File: src/rtl/lsu_ex.sv
// lsu_ex -- execute stage of the load/store unit.
//
// Takes the registered decode fields from the ID/EX register plus the
// register-file operands, forms the effective address, rejects misaligned
// or illegal-size accesses, and drives one valid/ready memory request per
// op. Loads then wait for the response, which is lane-shifted and extended
// into a one-cycle writeback strobe. stall_out holds upstream while busy.
//
// Ports:
//   clk, rst_n                      clock, async active-low reset
//   is_load_in, zero_ext_in,
//   is_nop_in, size_in, rd_in,
//   imm_in, rs1_data_in,
//   rs2_data_in                     decoded op and operands (held while stalled)
//   stall_out                       upstream must hold its inputs
//   mem_req_valid/ready/we/addr/
//   be/wdata                        memory request channel
//   mem_rsp_valid/rdata             load response channel
//   wb_valid/wb_rd/wb_data          one-cycle load writeback
//   misalign_out                    one-cycle misaligned/illegal-size flag
module lsu_ex #(
  parameter int XLEN = 32
) (
  input  logic            clk,
  input  logic            rst_n,
  input  logic            is_load_in,
  input  logic            zero_ext_in,
  input  logic            is_nop_in,
  input  logic [1:0]      size_in,
  input  logic [4:0]      rd_in,
  input  logic [11:0]     imm_in,
  input  logic [XLEN-1:0] rs1_data_in,
  input  logic [XLEN-1:0] rs2_data_in,
  output logic            stall_out,
  output logic            mem_req_valid,
  input  logic            mem_req_ready,
  output logic            mem_req_we,
  output logic [XLEN-1:0] mem_req_addr,
  output logic [3:0]      mem_req_be,
  output logic [XLEN-1:0] mem_req_wdata,
  input  logic            mem_rsp_valid,
  input  logic [XLEN-1:0] mem_rsp_rdata,
  output logic            wb_valid,
  output logic [4:0]      wb_rd,
  output logic [XLEN-1:0] wb_data,
  output logic            misalign_out
);

  typedef enum logic [1:0] {S_IDLE, S_REQ, S_RESP} state_t;

  localparam logic [1:0] SZ_BYTE = 2'b00;
  localparam logic [1:0] SZ_HALF = 2'b01;
  localparam logic [1:0] SZ_WORD = 2'b10;

  state_t            state_q;
  logic              is_load_q;
  logic              zero_ext_q;
  logic [1:0]        size_q;
  logic [4:0]        rd_q;
  logic              req_valid_q;
  logic              req_we_q;
  logic [XLEN-1:0]   req_addr_q;
  logic [3:0]        req_be_q;
  logic [XLEN-1:0]   req_wdata_q;
  logic              wb_valid_q;
  logic [4:0]        wb_rd_q;
  logic [XLEN-1:0]   wb_data_q;
  logic              misalign_q;

  logic [XLEN-1:0]   addr_d;
  logic              misalign_d;
  logic [3:0]        be_d;
  logic [XLEN-1:0]   wdata_d;
  logic [XLEN-1:0]   shifted;
  logic [XLEN-1:0]   load_data_d;

  // Request formation from the incoming op.
  // NOTE: every signal assigned in always_comb gets a default first so no
  // path leaves it unassigned, which would infer a latch.
  always_comb begin
    addr_d     = rs1_data_in + {{(XLEN-12){imm_in[11]}}, imm_in};
    misalign_d = 1'b0;
    be_d       = 4'b1111;
    wdata_d    = rs2_data_in;
    case (size_in)
      SZ_BYTE: begin
        be_d    = 4'b0001 << addr_d[1:0];
        wdata_d = {4{rs2_data_in[7:0]}};
      end
      SZ_HALF: begin
        misalign_d = addr_d[0];
        be_d       = 4'b0011 << addr_d[1:0];
        wdata_d    = {2{rs2_data_in[15:0]}};
      end
      SZ_WORD: misalign_d = (addr_d[1:0] != 2'b00);
      default: misalign_d = 1'b1;  // reserved size is always illegal
    endcase
  end

  // Load alignment uses the address held in the request register, which
  // is still valid while the response is awaited.
  always_comb begin
    shifted     = mem_rsp_rdata >> {req_addr_q[1:0], 3'b000};
    load_data_d = shifted;
    case (size_q)
      SZ_BYTE: load_data_d = zero_ext_q ? {{(XLEN-8){1'b0}}, shifted[7:0]}
                                        : {{(XLEN-8){shifted[7]}}, shifted[7:0]};
      SZ_HALF: load_data_d = zero_ext_q ? {{(XLEN-16){1'b0}}, shifted[15:0]}
                                        : {{(XLEN-16){shifted[15]}}, shifted[15:0]};
      default: load_data_d = shifted;
    endcase
  end

  // Single FSM process with registered outputs.
  // NOTE: sequential state uses non-blocking assignments so every register
  // samples pre-edge values regardless of statement order.
  always_ff @(posedge clk or negedge rst_n) begin
    if (!rst_n) begin
      state_q     <= S_IDLE;
      is_load_q   <= 1'b0;
      zero_ext_q  <= 1'b0;
      size_q      <= 2'b00;
      rd_q        <= 5'd0;
      req_valid_q <= 1'b0;
      req_we_q    <= 1'b0;
      req_addr_q  <= '0;
      req_be_q    <= 4'b0000;
      req_wdata_q <= '0;
      wb_valid_q  <= 1'b0;
      wb_rd_q     <= 5'd0;
      wb_data_q   <= '0;
      misalign_q  <= 1'b0;
    end else begin
      // Strobes default low; only the cycle that raises them sets them.
      wb_valid_q <= 1'b0;
      misalign_q <= 1'b0;
      case (state_q)
        S_IDLE: begin
          if (!is_nop_in) begin
            if (misalign_d) begin
              misalign_q <= 1'b1;
            end else begin
              is_load_q   <= is_load_in;
              zero_ext_q  <= zero_ext_in;
              size_q      <= size_in;
              rd_q        <= rd_in;
              req_valid_q <= 1'b1;
              req_we_q    <= ~is_load_in;
              req_addr_q  <= addr_d;
              req_be_q    <= be_d;
              req_wdata_q <= wdata_d;
              state_q     <= S_REQ;
            end
          end
        end
        S_REQ: begin
          if (mem_req_ready) begin
            req_valid_q <= 1'b0;
            state_q     <= is_load_q ? S_RESP : S_IDLE;
          end
        end
        S_RESP: begin
          if (mem_rsp_valid) begin
            // A load to x0 completes silently.
            if (rd_q != 5'd0) begin
              wb_valid_q <= 1'b1;
              wb_rd_q    <= rd_q;
              wb_data_q  <= load_data_d;
            end
            state_q <= S_IDLE;
          end
        end
        default: state_q <= S_IDLE;
      endcase
    end
  end

  assign stall_out     = (state_q != S_IDLE);
  assign mem_req_valid = req_valid_q;
  assign mem_req_we    = req_we_q;
  assign mem_req_addr  = req_addr_q;
  assign mem_req_be    = req_be_q;
  assign mem_req_wdata = req_wdata_q;
  assign wb_valid      = wb_valid_q;
  assign wb_rd         = wb_rd_q;
  assign wb_data       = wb_data_q;
  assign misalign_out  = misalign_q;

endmodule

File: config.mk
export PLATFORM = asap7
export DESIGN_NAME = lsu_ex
export DESIGN_NICKNAME = d
export VERILOG_FILES = /design/src/rtl/lsu_ex.sv
export SDC_FILE = /design/constraint.sdc
export NUM_CORES = 1
export LEC_CHECK = 0
export ABC_AREA = 1
export ABC_CLOCK_PERIOD_IN_PS = 270
export BUFFER_PORTS_ARGS = -buffer_cell BUFx2_ASAP7_75t_R
export CAP_MARGIN = 15
export CORE_AREA = 1 1 21 21.2
export CORNER = BC
export DETAILED_ROUTE_END_ITERATION = 10
export DIE_AREA = 0 0 22 22.2
export GPL_TIMING_DRIVEN = 1
export PLACE_DENSITY_LB_ADDON = 0.08
export SYNTH_ARGS = -nofsm -noshare
export SYNTH_HDL_FRONTEND = slang
export SYNTH_SLANG_ARGS = --single-unit
File: constraint.sdc
# times in ps, capacitances in fF
create_clock -name clk -period 270 [get_ports clk]
set_clock_uncertainty 20 [all_clocks]
set_input_delay 27 -clock clk [delete_from_list [all_inputs] [get_ports clk]]
set_output_delay 27 -clock clk [all_outputs]
set_load 3 [all_outputs]
# == After elaboration in Yosys (flattened, before gate mapping) ==
# Cells that the tools add are included.
# totals
ff_bits,120
in_bits,122
out_inout_bits,110
wordCells,63
# classes
n_addsub,1
eq_ne,9
shifts,3
muxes,22
n_bitwise,3
n_reduce_logical,11
# ops
op,n
$pmux W32 S2,2
$mux W32,2
$add A32 B32 Y32,1
$shr A32 B5 Y32,1
$mux W2,5
$mux W1,9
$ne A2 B2 Y1 const B,4
$pmux W4 S2,1
$reduce_and A4 Y1,2
$eq A2 B1 Y1 const B,3
$logic_not A2 Y1,3
$pmux W2 S3,1
$reduce_and A3 Y1,2
$reduce_bool A2 Y1,3
$reduce_bool A5 Y1,1
$eq A2 B2 Y1 const B,2
$shl A1 B2 Y4 const A,1
$shl A2 B2 Y4 const A,1
$not A1 Y1,3
$pmux W1 S3,1
$pmux W1 S2,1

# == Depth between registers and ports, before layout ==
# Gate-level depths: netlist of run 1.
# depth
ltp_word,6
mapped_depth,13
ltp_nobuf,12

# == Worst setup path before layout of run 1 ==
# Ideal clock, no wire load.
# synth_timing
kind,input-to-reg
start,in imm_in[0]
end,reg req_addr_q[14] (netlist: mem_req_addr[14])
setup_ps,14.7
arrival_ps,231.0
required_ps,235.3
setup_slack_ps,4.3
stages,10
n_path_buf,2
cell_sequence,NAND2x1 > FAx1 > NOR2x1 > AO21x1 > NAND2x1 > NOR2x2 > BUFx3 > BUFx4f > NOR2x1 > AO21x2
# synth_via
elab_chain_cells,5
# synth_rtl
item,line_no,text
"start, declared",31,"input logic [11:0] imm_in,"
$add A32 B32 Y32,81,"addr_d = rs1_data_in + {{(XLEN-12){imm_in[11]}}, imm_in};"
via addr_d[1],70,logic [XLEN-1:0] addr_d;
$reduce_bool A2 Y1,95,SZ_WORD: misalign_d = (addr_d[1:0] != 2'b00);
$pmux W1 S3,85,case (size_in)
$not A1 Y1 (no source line),n/a,
$reduce_and A3 Y1 (no source line),n/a,
"end signal, assigned",149,req_addr_q <= addr_d;
"end, declared",62,logic [XLEN-1:0] req_addr_q;
# The timed path passes the listed nets, and every way through them passes these cells.
# A chain may end at the register's enable or synchronous reset.

# == Worst setup path in the final report of run 1 ==
# layout_timing
start,in rs1_data_in[0]
end,reg req_wdata_q[19] (netlist: mem_req_wdata[19])
# layout_via
elab_chain_cells,5
# layout_rtl
item,line_no,text
"start, declared",32,"input logic [XLEN-1:0] rs1_data_in,"
$add A32 B32 Y32,81,
via addr_d[1],70,
$reduce_bool A2 Y1,95,
$pmux W1 S3,85,
$not A1 Y1 (no source line),n/a,
$reduce_and A3 Y1 (no source line),n/a,
"end signal, assigned",151,req_wdata_q <= wdata_d;
"end, declared",64,logic [XLEN-1:0] req_wdata_q;
# The timed path passes the listed nets, and every way through them passes these cells.

==> out/qor.txt, run 1 <==
status = finished clean
Final Hold Violating Endpoints = 0
n_diodes = 0
num ports = 232
M2 WL = 1.45 mm
final WL = 3.71 mm
CP bufs+invs = 8
CP peak stage delay = 36 ps
Mapped Cells = 1122
largest net degree at the start of global routing = 43
DRT antenna net count = 0
Initial Util = 0.346
largest area contributor in the netlist = DFFASRHQNx1
Top delay family on crit path = buffers and inverters
Final period util = 0.973
total track usage = 0.0938
pwr dens = 24400 nW/um^2
post-route cell area = 193 um^2
mapped cell area = 138 um^2
Power Total = 4.70 mW
Slew @ Worst Pin = 106 ps
Die W = 22 um
drt drc = 0
Area contributors post-synth = DFFASRHQNx1 33%, AO21x1 8.2%, NOR2x1 8.1%, INVx1 7.2%, NAND2x1 6.0%
M3 wire len = 1.88 mm
Filler cells = 2399
height of the chip = 22.2 um
Max Fclk = 3.80 GHz
Placed Cells = 1619
min cycle time layout = 263 ps
Worst EP required = 304 ps
syn_area_per_cell = 0.123 um^2
DR iter-0 viols = 229
M4 wire len = 230 um
RD Place Congestion = 0.571
IR drop worst, VDD = 0.00654 V
most frequent cells in the layout = 540 x BUFx2, 228 x INVx1, 129 x AO21x1
# clock sinks = 120
drt wl/cell = 1.90 um
Synth top area share = 0.330
Skew-Pair Late Insertion Delay = 62 ps
CTS tree = done
first-pass GRT wire length = 5.80 mm
TritonRoute pass-1 iters = 4
CP Launch Type = input port
max-slew violation count = 0
Port Buf Inserts = 231
final setup vio count = 0
placed cell areas = 165 um^2
Ys Warns = 1
most frequent CP cell = BUFx2
leading cell type in the layout, fill and taps excluded = BUFx2
Worst Path Arrival = 297 ps
site row count = 74
Crit Path Class = input port to register
RSZ-0062 raised after global routing = false
total vias in the final route = 11.8k
distinct cell type count after synthesis = 38
Nets = 1921
core area = 398 um^2
die area = 488 um^2
gr ovfl total = 0
slowest library cell on the worst path = FAx1
CP Capture Type = register
share of cells above drive strength 1 = 0.433
FF+latch count, synth = 120
htree depth = 4
vias in the first global route = 11.5k
CP cell instances = BUFx2 -> BUFx2 -> NAND2x1 -> FAx1 -> BUFx3 -> NOR2x1 -> AO21x1 -> NAND2x1 -> NOR2x2 -> BUFx6f -> NAND2x1 -> BUFx2 -> INVx1 -> OAI22x1 -> BUFx2 -> OAI21x1 -> BUFx2
Leakage Power = 103 nW
Non-Filler Instances = 1959
dpl hpwl = 2.99 mm
CTS clk-pin slew, worst paths = 10 ps
Max-Cap Viols = 0
Clock Path Buffers = 2
vias per inst = 6.02
sequential fraction of the synthesis area = 0.330
Slew Limit Headroom = 0.670
hold crit path type = input port to asynchronous set/reset pin
Layout area overhead = 39.9%
largest fanout on the critical path = 22
CTS Root Cell = BUFx4
CTS buffer count = 17
[per-layer routing]
layer  up-vias  track usage  share of wire
M1        4751            -              -
M2        6325        0.210           0.39
M3         536        0.200           0.51
M4         183       0.0196          0.062
M5           0       0.0260          0.041
M6           0            0              0
M7           -            0              0
[path summary, 6_finish.rpt]
check,startpoint,to,slack [ps],cells after the start
worst max-delay path,rs1_data_in[0],mem_req_wdata[19],7,17
worst min-delay path,rst_n,wb_data[30],4,5
worst max register to register,mem_req_addr[1],wb_data[26],12,8
worst min register to register,mem_req_addr[11],mem_req_addr[11],18,1
max in group asynchronous,rst_n,mem_req_wdata[14],147,6
min in group clk,rs1_data_in[28],mem_req_addr[28],4,6
[cell type report]
type                       count  area, um^2  share of cell area
multi-input combinational    716        77.4               0.401
sequential                   120        45.5               0.236
timing repair buffer         580        43.9               0.228
inverter                     243        10.9              0.0567
tie                          120        5.25              0.0272
clock buffer                  28        5.22              0.0271
tap                          148        4.32              0.0224
clock inverter                 4       0.306             0.00159
[metrics by stage]
| stage | worst slack (ps) | hold WS, ps | util | TNS [ps] |
|---|---|---|---|---|
| floorplan | 4.30 | -9.90 | - | 0 |
| global placement | -12.1 | 15.3 | 0.414 | -300 |
| detailed placement | -17.0 | 14.8 | 0.414 | -561 |
| CTS | 4.11 | 0.0559 | 0.484 | 0 |
| global route | 3.37 | 0.242 | 0.484 | 0 |
| finish | 7.18 | 3.68 | 0.484 | 0 |
[flip-flops by register name (all words and copies together) (netlist names)]
signal / flops
mem_req_addr: 32
wb_valid: 1
mem_req_we: 1
rd_q: 5
zero_ext_q: 1
state_q: 2
wb_data: 32
size_q: 2
wb_rd: 5
is_load_q: 1
mem_req_valid: 1
mem_req_wdata: 32
misalign_out: 1
mem_req_be: 4
[synth_stat cells]
cell type,count
OR5x1,1
INVx3,4
XNOR2x1,1
XNOR2x2,27
OAI21x1,64
BUFx3,6
BUFx2,26
NAND2x2,14
INVx4,1
DFFASRHQNx1,120
NAND3x1,2
NOR3x1,8
OR4x1,1
AOI211x1,1
TIEHIx1,1
AO221x1,13
NOR2x2,16
XOR2x1,3
BUFx4f,4
AND2x4,5
AOI21x1,58
INVx2,10
AO21x1,129
OA22x2,16
INVx1,228
FAx1,1
OAI22x1,14
AOI22x1,8
OA21x2,18
AO21x2,2
AND3x1,33
XOR2x2,36
NAND2x1,94
BUFx12f,2
AND2x2,20
OR2x2,4
BUFx6f,4
NOR2x1,127
[repair_timing]
item / in CTS / in global routing
setup buffers: 0 / 1
setup endpoints to repair: 0 / 4
resized for setup: 0 / 0
hold buffers: 306 / 1
hold endpoints to repair: 230 / 1
[cells by family after synthesis]
| group | after synthesis | synth area share |
|---|---|---|
| xor+xnor | 67 | 0.0784 |
| buf+inv | 285 | 0.108 |
| fa+ha+maj | 1 | 0.00148 |
| simple gates | 325 | 0.227 |
| flops | 120 | 0.330 |
| other cells | 1 | 0.000317 |
| compound gates | 323 | 0.255 |
[tightest hold or removal path: cells and delay by family]
kind | cells | cell delay [ps]
buffers and inverters | 5 | 79
[power breakdown]
part | leakage (nW) | internal (mW) | switching, mW
combinational | 84.1 | 1.20 | 1.36
sequential | 13.8 | 1.13 | 0.190
clock | 5.07 | 0.536 | 0.280
Note: power is estimated with default switching activity, not from simulation.
==> run 2: changes to the inputs <==
--- a/config.mk
+++ b/config.mk
@@ -5,14 +5,13 @@
 export SDC_FILE = /design/constraint.sdc
 export NUM_CORES = 1
 export LEC_CHECK = 0
-export ABC_AREA = 1
 export ABC_CLOCK_PERIOD_IN_PS = 270
 export BUFFER_PORTS_ARGS = -buffer_cell BUFx2_ASAP7_75t_R
 export CAP_MARGIN = 15
-export CORE_AREA = 1 1 21 21.2
+export CORE_AREA = 1 1 20.4 20.6
 export CORNER = BC
 export DETAILED_ROUTE_END_ITERATION = 10
-export DIE_AREA = 0 0 22 22.2
+export DIE_AREA = 0 0 21.4 21.6
 export GPL_TIMING_DRIVEN = 1
 export PLACE_DENSITY_LB_ADDON = 0.08
 export SYNTH_ARGS = -nofsm -noshare
==> constraint.sdc (replaced) <==
# times in ps, capacitances in fF
create_clock -name clk -period 270 [get_ports clk]
set_clock_uncertainty 20 [all_clocks]
set_input_delay 27 -clock clk [delete_from_list [all_inputs] [get_ports clk]]
set_output_delay 27 -clock clk [all_outputs]
set_load 10 [all_outputs]
==> run 2 against run 1 <==
  * Via count fell by 2.7%
  * Critical path type is now register to register
  * Register-to-register slack lost 5 ps
  * Count of clock-buffer cells in the layout is 4 lower
  * Global-route usage is essentially flat
  * Area after synthesis shrank 5.7%
==> out/qor.txt, run 2 <==
final setup vio count = 0 (unchanged)
Skew-Pair Late Insertion Delay = 62 ps (about the same)
mapped cell area = 130 um^2 (-5.7%)
height of the chip = 21.6 um (-2.7%)
final WL = 3.59 mm (-3.4%)
largest fanout on the critical path = 34 (+55%)
num ports = 232 (unchanged)
Initial Util = 0.346 (-0.000392)
dominant cell by count in the synthesized netlist = INVx1
largest net degree at the start of global routing = 41 (-4.7%)
Worst Path Arrival = 290 ps (-7 ps)
die area = 462 um^2 (-5.4%)
Slew Limit Headroom = 0.623 (-0.0471)
DR iter-0 viols = 169 (-26%)
n_diodes = 0 (unchanged)
CTS clk-pin slew, worst paths = 13 ps (+2 ps)
Final Hold Violating Endpoints = 0 (unchanged)
Leakage Power = 102 nW (-1.0%)
Worst EP required = 297 ps (-7 ps)
Mapped Cells = 1004 (-11%)
CTS tree = done
Layout area overhead = 38.4%
RD Place Congestion = 0.551 (-3.5%)
TNS Setup = 0 ps (unchanged)
share of cells above drive strength 1 = 0.507 (+0.0733)
RSZ-0062 raised after global routing = false
Nets = 1727 (-10%)
IR drop worst, VDD = 0.00695 V (+6.3%)
drt wl/cell = 2.04 um (+7.5%)
Max Fclk = 3.80 GHz (-0.17%)
Synth top area share = 0.350 (+0.0200)
Max-Cap Viols = 0 (unchanged)
Non-Filler Instances = 1760 (-10%)
pwr dens = 28000 nW/um^2 (+15%)
largest area contributor in the netlist = DFFASRHQNx1
hold_buf cts = 245 (-20%)
Die W = 21.4 um (-2.7%)
min cycle time layout = 263 ps (+0.456 ps)
Ys Warns = 1 (unchanged)
total track usage = 0.0942 (+0.000430)
vias in the first global route = 10.8k (-6.1%)
htree depth = 4 (unchanged)
CTS Root Cell = BUFx4
total vias in the final route = 11.5k (-2.7%)
vias per inst = 6.52 (+8.2%)
dpl hpwl = 2.71 mm (-9.3%)
hold crit path type = input port to register
sequential fraction of the synthesis area = 0.350 (+0.0200)
Area contributors post-synth = DFFASRHQNx1 35%, NAND2x1 6.6%, AO21x1 5.7%, INVx1 5.2%, XNOR2x2 4.6%
Main synth FF type = DFFASRHQNx1
cts repair resizes = 0 (unchanged)
Slew @ Worst Pin = 121 ps (+15.1 ps)
CP Launch Type = register
worst setup margin = 6.72 ps (-0.456 ps)
Placed Cells = 1484 (-8.3%)
Filler cells = 2148 (-10%)
Clock Path Buffers = 2 (unchanged)
leading cell type in the layout, fill and taps excluded = BUFx2
Port Buf Inserts = 231 (unchanged)
status = finished clean
site row count = 72 (-2.7%)
# clock sinks = 120 (unchanged)
distinct cell type count after synthesis = 45 (+18%)
CP Capture Type = register
FFs w/ async S/R, synth = 1.00 (unchanged)
first-pass GRT wire length = 5.60 mm (-3.6%)
postcts setup bufs = 0 (unchanged)
CTS buffer count = 17 (unchanged)
dpl ws = -11.5 ps (+5.46 ps)
DRT antenna net count = 0 (unchanged)
max-slew violation count = 0 (unchanged)
syn_area_per_cell = 0.129 um^2 (+5.4%)
core area = 376 um^2 (-5.6%)
Final period util = 0.975 (+0.00169)
synth cell count leaders = 156 x INVx1, 120 x DFFASRHQNx1, 98 x NAND2x1, 85 x AO21x1, 67 x AND2x2
drt drc = 0 (unchanged)
gr ovfl total = 0 (unchanged)
TritonRoute pass-1 iters = 4 (unchanged)
Crit Path Class = register to register
most frequent cells in the layout = 475 x BUFx2, 155 x INVx1, 120 x DFFASRHQNx1, 120 x TIEHIx1, 97 x NAND2x1
FF+latch count, synth = 120 (unchanged)
==> run 2: cell types whose count changed after synthesis, sizes merged, moves of 21 or more <==
| cell | delta |
|---|---|
| AND2 | +42 |
| AO21 | -43 |
| AOI21 | -21 |
| BUF | +26 |
| INV | -87 |
| NOR2 | -130 |
| OA21 | +30 |
| OA211 | +43 |
| OAI21 | -59 |
| OR3 | +22 |
| OR4 | +27 |
==> run 2: cells by family after synthesis <==
family	share of synthesized area
xor gates and xnor gates	0.0767
and+or+nand+nor	0.208
adders and majority gates	0.00662
AOI/OAI and AO/OA	0.265
DFF	0.350
other	0.000336
buffers and inverters	0.0936
==> run 2: worst max-delay path: stages, from the launching register on <==
cell and delay, ps:
DFFASRHQNx1 49, NAND2x1 25, OR2x2 24, NOR2x1 13
BUFx3 29, OA211x2 42, BUFx2 15, AOI21x1 8
BUFx2 14
==> run 2: report_power, final <==
group / leakage (nW) / total (mW) / internal (mW) / switching [mW]
Sequential: 14.3 / 1.36 / 1.13 / 0.228
Clock: 5.14 / 0.829 / 0.522 / 0.306
Combinational: 82.5 / 2.85 / 1.04 / 1.81
==> run 2: cell type report <==
type / instances / area, um^2 / area share
flip-flops and latches: 120 / 45.5 / 0.253
tie cells: 120 / 5.25 / 0.0292
clock inverters: 7 / 0.642 / 0.00357
clock buffers: 24 / 4.88 / 0.0271
multi-input cells: 659 / 72.4 / 0.402
repair buffers: 530 / 40.3 / 0.224
well taps: 144 / 4.20 / 0.0233
inverters: 156 / 6.84 / 0.0380
==> run 2: metal layers <==
metal / vias to the layer above / GRT usage / routed length (um)
M1: 4477 / - / -
M2: 6275 / 0.219 / 1440
M6: 0 / 0 / 0
M3: 566 / 0.195 / 1780
M7: - / 0 / 0
M4: 151 / 0.0195 / 233
M5: 2 / 0.0246 / 130
==> run 2: final timing paths <==
check | startpoint | endpoint | slack, ps | cells after the start
min | rs1_data_in[14] | mem_req_addr[14] | 3 | 4
max | state_q[1] | mem_req_wdata[26] | 7 | 8
min reg2reg | wb_data[8] | wb_data[8] | 19 | 1
max reg2reg | state_q[1] | mem_req_wdata[26] | 7 | 8
min in group asynchronous | rst_n | wb_data[12] | 9 | 5
max in group asynchronous | rst_n | wb_data[8] | 189 | 5
==> run 2: stage by stage <==
step	power [mW]	hold WS [ps]	utilization	instance area [um^2]
after global routing	5.19	0.125	0.479	180
final	5.03	2.71	0.479	180
after detailed placement	4.06	18.5	0.417	157
after floorplan	3.48	-9.90	-	136
after CTS	5.06	0.0348	0.479	180
after global placement	4.06	18.3	0.417	157
==> run 3: changes to the inputs <==
--- a/config.mk
+++ b/config.mk
@@ -8,12 +8,12 @@
 export ABC_CLOCK_PERIOD_IN_PS = 270
 export BUFFER_PORTS_ARGS = -buffer_cell BUFx2_ASAP7_75t_R
 export CAP_MARGIN = 15
-export CORE_AREA = 1 1 20.4 20.6
+export CORE_AREA = 0.8 0.8 20.2 20.4
 export CORNER = BC
 export DETAILED_ROUTE_END_ITERATION = 10
-export DIE_AREA = 0 0 21.4 21.6
+export DIE_AREA = 0 0 21 21.2
 export GPL_TIMING_DRIVEN = 1
-export PLACE_DENSITY_LB_ADDON = 0.08
+export PLACE_DENSITY = 0.63
 export SYNTH_ARGS = -nofsm -noshare
 export SYNTH_HDL_FRONTEND = slang
 export SYNTH_SLANG_ARGS = --single-unit
==> run 3 against run 2 <==
  * First-iteration DRC count rose by 63%
  * Via count increased by 2.7%
  * Wire length decreased by 1.9%
  * Combinational power about the same
  * Cell count grew 1.1%
  * Die area down 3.7%
  * Design area rose by 0.68%
  * Critical path depth is the same
  * Critical path type unchanged
  * Hold slack barely moved
  * Global-route usage up 0.15 points
==> out/qor.txt, run 3 (synthesized netlist as in run 2, its figures left out) <==
CTS buffer count = 17 (unchanged)
first-pass GRT wire length = 5.50 mm (-1.6%)
reg2reg start = state_q[1]
HP Start = mem_req_ready
R2R depth = 8 (unchanged)
pwr dens = 27900 nW/um^2 (-0.29%)
Hold Path Depth = 6 (+2)
Clock Path Buffers = 2 (unchanged)
IR drop worst, VDD = 0.00651 V (-6.5%)
Power Total = 5.05 mW (+0.39%)
n_diodes = 0 (unchanged)
total track usage = 0.0957 (+0.00146)
Port Buf Inserts = 231 (unchanged)
largest fanout on the critical path = 44 (+29%)
Slew @ Worst Pin = 112 ps (-8.48 ps)
status = finished clean
Final period util = 0.969 (-0.00600)
leading cell type in the layout, fill and taps excluded = BUFx2
CP Capture Type = register
Die W = 21 um (-1.9%)
worst setup margin = 8.34 ps (+1.62 ps)
vias per inst = 6.62 (+1.6%)
TritonRoute pass-1 iters = 4 (unchanged)
CTS tree = done
RD Place Congestion = 0.593 (+7.8%)
CTS Root Cell = BUFx4
# clock sinks = 120 (unchanged)
Slew Limit Headroom = 0.649 (+0.0265)
DRT antenna net count = 0 (unchanged)
largest net degree at the start of global routing = 45 (+9.8%)
final WL = 3.52 mm (-1.9%)
register-to-register setup slack = 8 ps (+2 ps)
Final Hold Violating Endpoints = 0 (unchanged)
core area = 377 um^2 (+0.28%)
total vias in the final route = 11.8k (+2.7%)
height of the chip = 21.2 um (-1.9%)
dpl hpwl = 2.59 mm (-4.6%)
Max Fclk = 3.82 GHz (+0.62%)
hold crit path type = input port to register
max-slew violation count = 0 (unchanged)
Layout area overhead = 39.3%
final setup vio count = 0 (unchanged)
hold slack = 2.75 ps (+0.0324 ps)
site row count = 72 (unchanged)
die area = 445 um^2 (-3.7%)
Worst Path Arrival = 290 ps (about the same)
dpl ws = -9.14 ps (+2.36 ps)
Crit Reg-Reg Endpoint = mem_req_wdata[30]
slowest library cell on the worst path = DFFASRHQNx1
CP cell instances = NAND2x2 -> OR2x2 -> NOR2x1 -> BUFx6f -> OA211x2 -> BUFx2 -> AOI21x1 -> BUFx2
Leakage Power = 103 nW (+0.60%)
Worst EP required = 298 ps (about the same)
most frequent CP cell = BUFx2
vias in the first global route = 11.1k (+2.7%)
CP peak stage delay = 56 ps (+7 ps)
Nets = 1747 (+1.2%)
Hold EP = mem_req_valid
min cycle time layout = 262 ps (-1.62 ps)
gr ovfl total = 0 (unchanged)
CP Launch Type = register
RSZ-0062 raised after global routing = false
htree depth = 4 (unchanged)
most frequent cells in the layout = 501 x BUFx2, 155 x INVx1, 120 x DFFASRHQNx1, 120 x TIEHIx1, 96 x NAND2x1
DR iter-0 viols = 275 (+63%)
share of cells above drive strength 1 = 0.513 (+0.00664)
drt drc = 0 (unchanged)
drt wl/cell = 1.98 um (-3.0%)
num ports = 232 (unchanged)
CTS clk-pin slew, worst paths = 10 ps (-2 ps)
Crit Path Class = register to register
Max-Cap Viols = 0 (unchanged)
Initial Util = 0.345 (-0.000964)
Skew-Pair Late Insertion Delay = 63 ps (about the same)
[run 3: layout make-up]
type | instances | area (um^2)
fillers | 1975 | 196
multi-input cells | 659 | 72.4
flip-flops and latches | 120 | 45.5
repair buffers | 550 | 41.5
inverters | 156 | 6.84
tie cells | 120 | 5.25
clock buffers | 24 | 4.78
well taps | 144 | 4.20
clock inverters | 7 | 0.642
[run 3: worst max-delay path: cells and delay by family (launching register included)]
family          cells  cell delay [ps]
compound gates      2               48
simple gates        3               58
flops               1               56
buf+inv             3               53
[run 3: timing repair]
action / 4_1_cts / 5_1_grt
hold endpoints to repair: 166 / 2
hold buffers: 267 / 3
setup buffers: 0 / 2
gates resized for setup: 0 / 1
setup endpoints to repair: 0 / 8
[run 3: how the worst max path moves through the flow]
stage                     slack, ps            from  cells after the start                 to
after global placement           -8       imm_in[0]                     11   mem_req_addr[24]
after CTS                         5      state_q[1]                      8  mem_req_wdata[31]
after detailed placement         -9       imm_in[0]                     11   mem_req_addr[24]
after global routing              3      state_q[1]                      8  mem_req_wdata[31]
after floorplan                 -23  rs1_data_in[0]                     10   mem_req_addr[29]
final                             8      state_q[1]                      8  mem_req_wdata[30]
[run 3: layer usage]
metal	track usage	vias to the layer above	wire length (um)	share of wire
M2	0.219	6363	1310	0.37
M6	0	0	0	0
M3	0.194	754	1730	0.49
M7	0	-	0	0
M5	0.0241	0	103	0.029
M4	0.0304	148	370	0.11
M1	-	4518	-	-
[run 3: through the flow]
| step | TNS [ps] | cell area (um^2) | instances | util |
|---|---|---|---|---|
| CTS | 0 | 181 | 1775 | 0.479 |
| floorplan | -1127 | 136 | 1123 | - |
| detailed placement | -79.6 | 156 | 1477 | 0.413 |
| global placement | -66.7 | 156 | 1477 | 0.413 |
| finish | 0 | 181 | 1780 | 0.481 |
| global route | 0 | 181 | 1780 | 0.481 |
[run 3: report_power, final]
group	total [mW]	internal (mW)	switching [mW]
combinational	2.88	1.06	1.83
clock	0.812	0.511	0.301
sequential	1.36	1.13	0.228
